File: config.mk
export PLATFORM = ihp-sg13g2
export DESIGN_NAME = cond_exec_ctrl
export DESIGN_NICKNAME = d
export VERILOG_FILES = /design/src/rtl/cond_exec_ctrl.sv
export SDC_FILE = /design/constraint.sdc
export NUM_CORES = 1
export LEC_CHECK = 0
export BUFFER_PORTS_ARGS = -buffer_cell sg13g2_buf_2
export CORE_MARGIN = 17
export CORE_UTILIZATION = 54
export CTS_CLUSTER_DIAMETER = 100
export DETAILED_ROUTE_END_ITERATION = 10
export PLACE_DENSITY_LB_ADDON = 0.1
export SLEW_MARGIN = 25
export SYNTH_ARGS = -nofsm -noshare
export SYNTH_HDL_FRONTEND = slang
export SYNTH_SLANG_ARGS = --single-unit
File: constraint.sdc
create_clock -name clk -period 1.8 [get_ports clk]
set_clock_uncertainty 0.05 [all_clocks]
set_input_delay 0.18 -clock clk [delete_from_list [all_inputs] [get_ports clk]]
set_output_delay 0.18 -clock clk [all_outputs]
set_load 0.02 [all_outputs]
File: src/rtl/cond_exec_ctrl.sv
`timescale 1ns/1ps
// ARM-style conditional-execution sequencer in front of the ALU; owns the N/Z/C/V flag register.
// Define COND_PERF_CNT_EN to add saturating exec_cnt/skip_cnt performance counters.
module cond_exec_ctrl #(
  parameter int unsigned TIMEOUT = 15,
  parameter int unsigned CNT_W   = 16
) (
  input  logic        clk,
  input  logic        rst_n,
  input  logic        in_valid,
  output logic        in_ready,
  input  logic [3:0]  in_cond,
  input  logic        in_s,
  input  logic [3:0]  in_op,
  input  logic [31:0] in_a,
  input  logic [31:0] in_b,
  output logic        alu_start,
  output logic [3:0]  alu_op,
  output logic [31:0] alu_a,
  output logic [31:0] alu_b,
  input  logic        alu_done,
  input  logic [31:0] alu_result,
  input  logic [3:0]  alu_flags,
  output logic        out_valid,
  input  logic        out_ready,
  output logic [31:0] out_result,
  output logic        out_exec,
  output logic        err_timeout,
`ifdef COND_PERF_CNT_EN
  output logic [CNT_W-1:0] exec_cnt,
  output logic [CNT_W-1:0] skip_cnt,
`endif
  output logic [3:0]  flags
);

  typedef enum logic [2:0] {StIdle, StEval, StIssue, StWait, StResp} state_e;

  localparam logic [7:0] TimeoutLast = 8'(TIMEOUT - 1);

  state_e      state_q, state_d;
  logic [7:0]  cnt_q, cnt_d;
  logic [3:0]  cond_q, cond_d;
  logic        s_q, s_d;
  logic [3:0]  op_q, op_d;
  logic [31:0] a_q, a_d, b_q, b_d;
  logic [31:0] result_q, result_d;
  logic        exec_q, exec_d;
  logic        to_q, to_d;
  logic [3:0]  flags_q, flags_d;
  logic        cond_pass;

  always_comb begin
    logic n, z, c, v;
    {n, z, c, v} = flags_q;
    cond_pass = 1'b0;
    unique case (cond_q)
      4'h0: cond_pass = z;
      4'h1: cond_pass = !z;
      4'h2: cond_pass = c;
      4'h3: cond_pass = !c;
      4'h4: cond_pass = n;
      4'h5: cond_pass = !n;
      4'h6: cond_pass = v;
      4'h7: cond_pass = !v;
      4'h8: cond_pass = c && !z;
      4'h9: cond_pass = !c || z;
      4'hA: cond_pass = (n == v);
      4'hB: cond_pass = (n != v);
      4'hC: cond_pass = !z && (n == v);
      4'hD: cond_pass = z || (n != v);
      4'hE: cond_pass = 1'b1;
      4'hF: cond_pass = 1'b0;
      default: cond_pass = 1'b0;
    endcase
  end

  always_comb begin
    state_d  = state_q;
    cnt_d    = cnt_q;
    cond_d   = cond_q;
    s_d      = s_q;
    op_d     = op_q;
    a_d      = a_q;
    b_d      = b_q;
    result_d = result_q;
    exec_d   = exec_q;
    to_d     = to_q;
    flags_d  = flags_q;
    unique case (state_q)
      StIdle: begin
        if (in_valid) begin
          cond_d  = in_cond;
          s_d     = in_s;
          op_d    = in_op;
          a_d     = in_a;
          b_d     = in_b;
          state_d = StEval;
        end
      end
      StEval: begin
        if (cond_pass) begin
          state_d = StIssue;
        end else begin
          exec_d   = 1'b0;
          result_d = '0;
          to_d     = 1'b0;
          state_d  = StResp;
        end
      end
      StIssue: begin
        cnt_d   = '0;
        state_d = StWait;
      end
      StWait: begin
        cnt_d = cnt_q + 8'd1;
        // A done arriving on the last allowed cycle still counts as a completion.
        if (alu_done) begin
          result_d = alu_result;
          exec_d   = 1'b1;
          to_d     = 1'b0;
          if (s_q) flags_d = alu_flags;
          state_d  = StResp;
        end else if (cnt_q == TimeoutLast) begin
          result_d = '0;
          exec_d   = 1'b1;
          to_d     = 1'b1;
          state_d  = StResp;
        end
      end
      StResp: begin
        if (out_ready) begin
          to_d    = 1'b0;
          state_d = StIdle;
        end
      end
      default: state_d = StIdle;
    endcase
  end

  always_ff @(posedge clk or negedge rst_n) begin
    if (!rst_n) begin
      state_q  <= StIdle;
      cnt_q    <= '0;
      cond_q   <= '0;
      s_q      <= 1'b0;
      op_q     <= '0;
      a_q      <= '0;
      b_q      <= '0;
      result_q <= '0;
      exec_q   <= 1'b0;
      to_q     <= 1'b0;
      flags_q  <= '0;
    end else begin
      state_q  <= state_d;
      cnt_q    <= cnt_d;
      cond_q   <= cond_d;
      s_q      <= s_d;
      op_q     <= op_d;
      a_q      <= a_d;
      b_q      <= b_d;
      result_q <= result_d;
      exec_q   <= exec_d;
      to_q     <= to_d;
      flags_q  <= flags_d;
    end
  end

  assign in_ready    = (state_q == StIdle);
  assign alu_start   = (state_q == StIssue);
  assign out_valid   = (state_q == StResp);
  assign alu_op      = op_q;
  assign alu_a       = a_q;
  assign alu_b       = b_q;
  assign out_result  = result_q;
  assign out_exec    = exec_q;
  assign err_timeout = to_q;
  assign flags       = flags_q;

`ifdef COND_PERF_CNT_EN
  logic             resp_hs;
  logic [CNT_W-1:0] exec_cnt_q, skip_cnt_q;

  assign resp_hs = (state_q == StResp) && out_ready;

  always_ff @(posedge clk or negedge rst_n) begin
    if (!rst_n) begin
      exec_cnt_q <= '0;
      skip_cnt_q <= '0;
    end else if (resp_hs) begin
      if (exec_q && !to_q && (exec_cnt_q != '1)) exec_cnt_q <= exec_cnt_q + CNT_W'(1);
      if (!exec_q && (skip_cnt_q != '1)) skip_cnt_q <= skip_cnt_q + CNT_W'(1);
    end
  end

  assign exec_cnt = exec_cnt_q;
  assign skip_cnt = skip_cnt_q;
`else
  logic [CNT_W-1:0] unused_perf;
  assign unused_perf = '0;
`endif

endmodule
==> results_dict.tcl, run 1 <==
set metrics [dict create \
    netlist-cell-type-count 28 \
    violations "max-fanout violations" \
    crit_chain "nor2_1 -> nand3_1 -> buf_1 -> buf_1 -> mux2_1" \
    cts_buffer_depth 3 \
    nNetsFinal 945 \
    synth_xor_area_frac 0.00450 \
    gp_congestion 0.617 \
    netlist_instances 421 \
    start_kind "flop" \
    fin_crit_sh 0.851 \
    rsz0062_at_grt "no" \
    hold_viol 0 \
    portBuffers 222 \
    clockRootBuffer "buf_4" \
    cts_sinks 122 \
    grt_max_degree 17 \
    antenna_found_initial 0 \
    slew_headroom 0.821 \
    area_growth_syn_to_layout_pct 48.3 \
    p_total_mw 12.6 \
    avgSynthCellArea_um2 23.0 \
    p_int_mw 8.81 \
    setup_ws_ps 268 \
    htreeDepth 5 \
    grt_overflow 0 \
    tns_ps 0 \
    p_leak_nw 334 \
    vias 5111 \
    ios 223 \
    min_period_ps 1530 \
    drt_iter0_markers 433 \
    clock_latency_ps 430 \
    yosys.area_share.simple 0.0669 \
    ys_seq_area_frac 0.617 \
    metal3_usage 0.168 \
    preCtsSetupSlack_ps 303 \
    drive_gt1_frac 0.340 \
    hpwl_um 17700 \
    synth.top_cells.by_area "dfrbpq_1 (62%), mux2_1 (16%), a22oi_1 (4.7%)" \
    pwr-share-clk 0.171 \
    core_area_um2 17100 \
    synth_most_common_cell "dfrbpq_1" \
    die_x_um 168 \
    use_metal2 0.361 \
    nWellTaps 0 \
    switching_power_mw 3.79 \
    cp.depth 5 \
    grt_usage 0.128 \
    syn-num-nets 535 \
    critPathBufInv 2 \
    yosys.area.top_type "dfrbpq_1" \
    ys_ff_latch 122 \
    cp-end-kind "flop" \
    routed_wl_um 26800 \
    die_y_um 168 \
    syn_area_um2 9690 \
    slew_viol_final 0 \
    dieArea_um2 28200 \
    grt_pass1_wl_um 40100 \
    yosysWarnings 1 \
    busiest_layer "Metal2" \
    use_metal4 0.00515 \
    max_stage_delay_ps 410 \
    initial_utilization 0.565 \
    worst_path_most_repeated_cell "buf_1" \
    drv_fanout 1 \
    yosysTopAreaCellShare 0.617 \
    cpMaxStageDelayCell "nand3_1" \
    cts_tree "built" \
    ys_top_cells_by_count "dfrbpq_1 (122), mux2_1 (84), o21ai_1 (43), a22oi_1 (42), nand2_1 (37)" \
    hold_path.class "in -> reg" \
    synth_comb_area_leader "multiplexers" \
    synthFlopType "dfrbpq_1" \
    drv_cap 0 \
    setup_viol 0 \
    synthMuxAreaShare 0.157 \
    p_sw_frac 0.301 \
    vias_per_cell 6.12 \
    r2r_cells 5 \
    worstMarginPinSlew_ps 450 \
    insertedDiodeCount 0 \
    seqPwrFrac 0.491 \
    path_delay_family "simple AND/OR/NAND/NOR gates" \
    worstSetupPathType "reg -> reg" \
    path_max_fanout 8 \
    cp.arrival_ps 1780 \
    numCtsBuffers 49 \
    worst_ep_required_time_ps 2050 \
    ir_drop_mv 16.5 \
    std_cell_rows 34 \
    max_freq_mhz 653 \
    wl_per_cell_um 32.1 \
    dr.pass1.iters 5 \
    grt_pass1_vias 5213 \
    min_path_cells 4 \
    drc 0 \
    fin_area_um2 14400 \
    clk_pin_slew_ps 40 \
    place_area_um2 11600 \
    pwr-share-comb 0.338 \
    powerDensity_nw_per_um2 878 \
    status "finished with violations" \
    ant_nets 0 \
    post_cts_resized 0 \
    synth_compound_area_frac 0.0922 \
]
## repair_timing
| action | CTS | global route |
|---|---|---|
| hold buffers | 112 | 0 |
| endpoints found under the setup margin | 0 | 0 |
| setup buffers | 0 | 0 |
| endpoints found under the hold margin | 113 | 0 |
## cell usage in the layout, fill, tap and decap left out, types with 2 or more instances in the layout
cell type and count:
a21o_1 3, a22oi_1 42, and2_1 5, and4_1 2, buf_1 46, buf_2 230, buf_4 33, buf_8 18
dfrbpq_1 122, dlygate4sd3_1 112, inv_1 22, mux2_1 84, nand2_1 37, nand2b_1 3, nand3_1 6, nor2_1 10
nor2b_1 2, nor3_1 5, o21ai_1 43, xnor2_1 2
## power by group through the flow
stage          registers [mW]  logic (mW)  clock network [mW]
2_1_floorplan            6.67        2.28                   0
3_5_place_dp             6.16        3.99                   0
6_report                 6.18        4.26                2.16
5_1_grt                  6.29        4.53                2.31
3_3_place_gp             6.12        3.89                   0
4_1_cts                  6.14        4.16                2.12
## cells by family after synthesis
family | count (synthesis)
AOI/OAI and AO/OA | 89
buffers and inverters | 47
muxes | 84
and+or+nand+nor | 76
DFF | 122
xor gates and xnor gates | 3
## worst reg2reg max path: cells and delay by family (launching register included)
kind | cells | stage delay [ps]
mux | 1 | 190
flops | 1 | 240
buf+inv | 2 | 390
simple gates | 2 | 540
## area by class of cell
type	instances	area [um2]
inverters	16	87.1
clock buffers	49	856
fillers	527	2790
multi-input cells	252	3110
clock inverters	6	32.7
repair buffers	390	4300
flip-flops and latches	122	5980
## metal layers
layer | wire length (um) | up-vias
Metal2 | 15600 | 2482
Metal4 | 1180 | 2
Metal1 | - | 2425
Metal3 | 10000 | 202
Metal5 | 1 | -
## sequential cells by signal, indices dropped and copies added, names as in the netlist
signal	flops
cond_q	4
alu_op	4
cnt_q	8
err_timeout	1
out_result	32
flags	4
alu_b	32
alu_a	32
s_q	1
out_exec	1
state_q	3
## metrics by stage
step | hold slack (ps) | std cells | utilization
detailed placement | 251 | 668 | 0.679
floorplan | 227 | 421 | -
global route | 19.9 | 835 | 0.837
global placement | 245 | 668 | 0.679
finish | 29.0 | 835 | 0.837
CTS | 15.4 | 835 | 0.837
## final timing paths
kind	start	endpoint	slack (ps)
max	state_q[1]$_DFFE_PN0P_	alu_a[1]$_DFFE_PN0P_	270
min	alu_done	state_q[1]$_DFFE_PN0P_	30
max reg2reg	state_q[1]$_DFFE_PN0P_	alu_a[1]$_DFFE_PN0P_	270
min reg2reg	out_result[4]$_DFFE_PN0P_	out_result[4]$_DFFE_PN0P_	260
max in group asynchronous	rst_n	alu_a[27]$_DFFE_PN0P_	830
min in group asynchronous	rst_n	alu_a[1]$_DFFE_PN0P_	320
Power figures use the tool's default switching activity.
==> run 2: changes to the inputs <==
CORE_UTILIZATION = 52   (was 54)
==> results_dict.tcl, run 2 (same netlist as run 1, synthesis figures left out) <==
set metrics [dict create \
    vias_per_cell 5.70 \
    start_kind "flop" \
    post_cts_resized 0 \
    nNetsFinal 944 \
    clock_latency_ps 420 \
    cp-end-kind "flop" \
    grt_overflow 0 \
    dieArea_um2 29100 \
    wl_metal4_um 651 \
    clockRootBuffer "buf_4" \
    setup_ws_ps 310 \
    grt_usage 0.115 \
    rsz0062_at_grt "no" \
    dp_cells 668 \
    preCtsSetupSlack_ps 316 \
    grt_max_degree 17 \
    clk_pin_slew_ps 40 \
    drc 0 \
    final_cell_mix "buf_2 (226), dfrbpq_1 (122), dlygate4sd3_1 (111)" \
    dr.pass1.iters 4 \
    cts_hold_buf 111 \
    drv_fanout 1 \
    critPathCapture "out_result[20]$_DFFE_PN0P_" \
    cts_sinks 122 \
    die_x_um 170 \
    r2r-end "out_result[20]$_DFFE_PN0P_" \
    die_y_um 170 \
    hpwl_um 17200 \
    nWellTaps 0 \
    r2r_cells 7 \
    std_cell_rows 35 \
    worstMarginPinSlew_ps 428 \
    routed_wl_um 24900 \
    cts_tree "built" \
    antenna_found_initial 0 \
    setup_viol 0 \
    layout_commonest_cell "buf_2" \
    drv_cap 0 \
    path_max_fanout 8 \
    wl_metal3_um 9630 \
    core_area_um2 18000 \
    worstSetupPathType "reg -> reg" \
    min_period_ps 1490 \
    htreeDepth 5 \
    numCtsBuffers 49 \
    cts_buffer_depth 3 \
    post-route-util 0.797 \
    fin_crit_sh 0.828 \
    insertedDiodeCount 0 \
    r2r-start "cond_q[1]$_DFFE_PN0P_" \
    r2r_setup_slack_ps 310 \
    status "finished with violations" \
    portBuffers 222 \
    holdCritStartpoint "alu_done" \
    p_leak_nw 373 \
    wl_metal2_um 14700 \
    postCtsSetupBuffers 0 \
    drt_iter0_markers 262 \
    ir_drop_mv 20.3 \
    ant_nets 0 \
    cp-startpoint "cond_q[1]$_DFFE_PN0P_" \
    powerDensity_nw_per_um2 867 \
    ios 223 \
    drive_gt1_frac 0.335 \
    slew_headroom 0.829 \
    grt_pass1_vias 5113 \
    area_growth_syn_to_layout_pct 47.8 \
    hold_viol 0 \
    worst_ep_required_time_ps 2050 \
    initial_utilization 0.539 \
    slew_viol_final 0 \
    grt_pass1_wl_um 37700 \
    wl_per_cell_um 29.9 \
    final_cells 834 \
    vias 4755 \
    gp_congestion 0.608 \
    tns_ps 0 \
    violations "max-fanout violations" \
    max_freq_mhz 671 \
    cp.arrival_ps 1740 \
    hold_path.class "in -> reg" \
]
[run 2: cell count changes in the layout (fill, tap and decap cells not counted)]
cell	change
buf_1	+5
buf_2	-4
buf_8	-1
dlygate4sd3_1	-1
[run 2: how the worst min path moves through the flow]
stage                                       endpoint  slack, ps  cells after the start
after floorplan                 alu_a[0]$_DFFE_PN0P_        230                      0
after global placement    out_result[24]$_DFFE_PN0P_        240                      2
after detailed placement  out_result[20]$_DFFE_PN0P_        250                      2
after CTS                     state_q[1]$_DFFE_PN0P_         20                      4
after global routing          state_q[1]$_DFFE_PN0P_         20                      4
final                         state_q[1]$_DFFE_PN0P_         40                      4
[run 2: power breakdown]
group,switching (mW),internal [mW]
logic,2.20,1.93
registers,0.617,5.54
clock network,0.798,1.33
total,3.62,8.80
[run 2: per-stage QoR]
| step | hold slack (ps) | cell area, um2 | power, mW |
|---|---|---|---|
| after floorplan | 227 | 9690 | 8.95 |
| after global placement | 243 | 11600 | 9.99 |
| after detailed placement | 249 | 11600 | 10.1 |
| after CTS | 22.4 | 14300 | 12.4 |
| after global routing | 16.2 | 14300 | 13.0 |
| final | 36.9 | 14300 | 12.4 |
[run 2: cell type report]
cell class                      count  area, um2
Multi-Input combinational cell    252       3110
Clock inverter                      6       32.7
Clock buffer                       49        856
Fill cell                         654       3650
Timing Repair Buffer              389       4260
Sequential cell                   122       5980
Inverter                           16       87.1
[run 2: routing by layer]
metal | part of all wire | GRT usage | vias to the layer above
Metal2 | 0.59 | 0.317 | 2223
Metal3 | 0.39 | 0.159 | 109
Metal1 | - | - | 2419
Metal5 | 0.00032 | 0 | -
Metal4 | 0.026 | 0.00392 | 4
[run 2: critical path, stage by stage, from the launching register on]
cell	delay, ps
dfrbpq_1	230
mux2_1	190
xnor2_1	100
a22oi_1	90
and4_1	260
buf_2	160
buf_1	180
o21ai_1	100
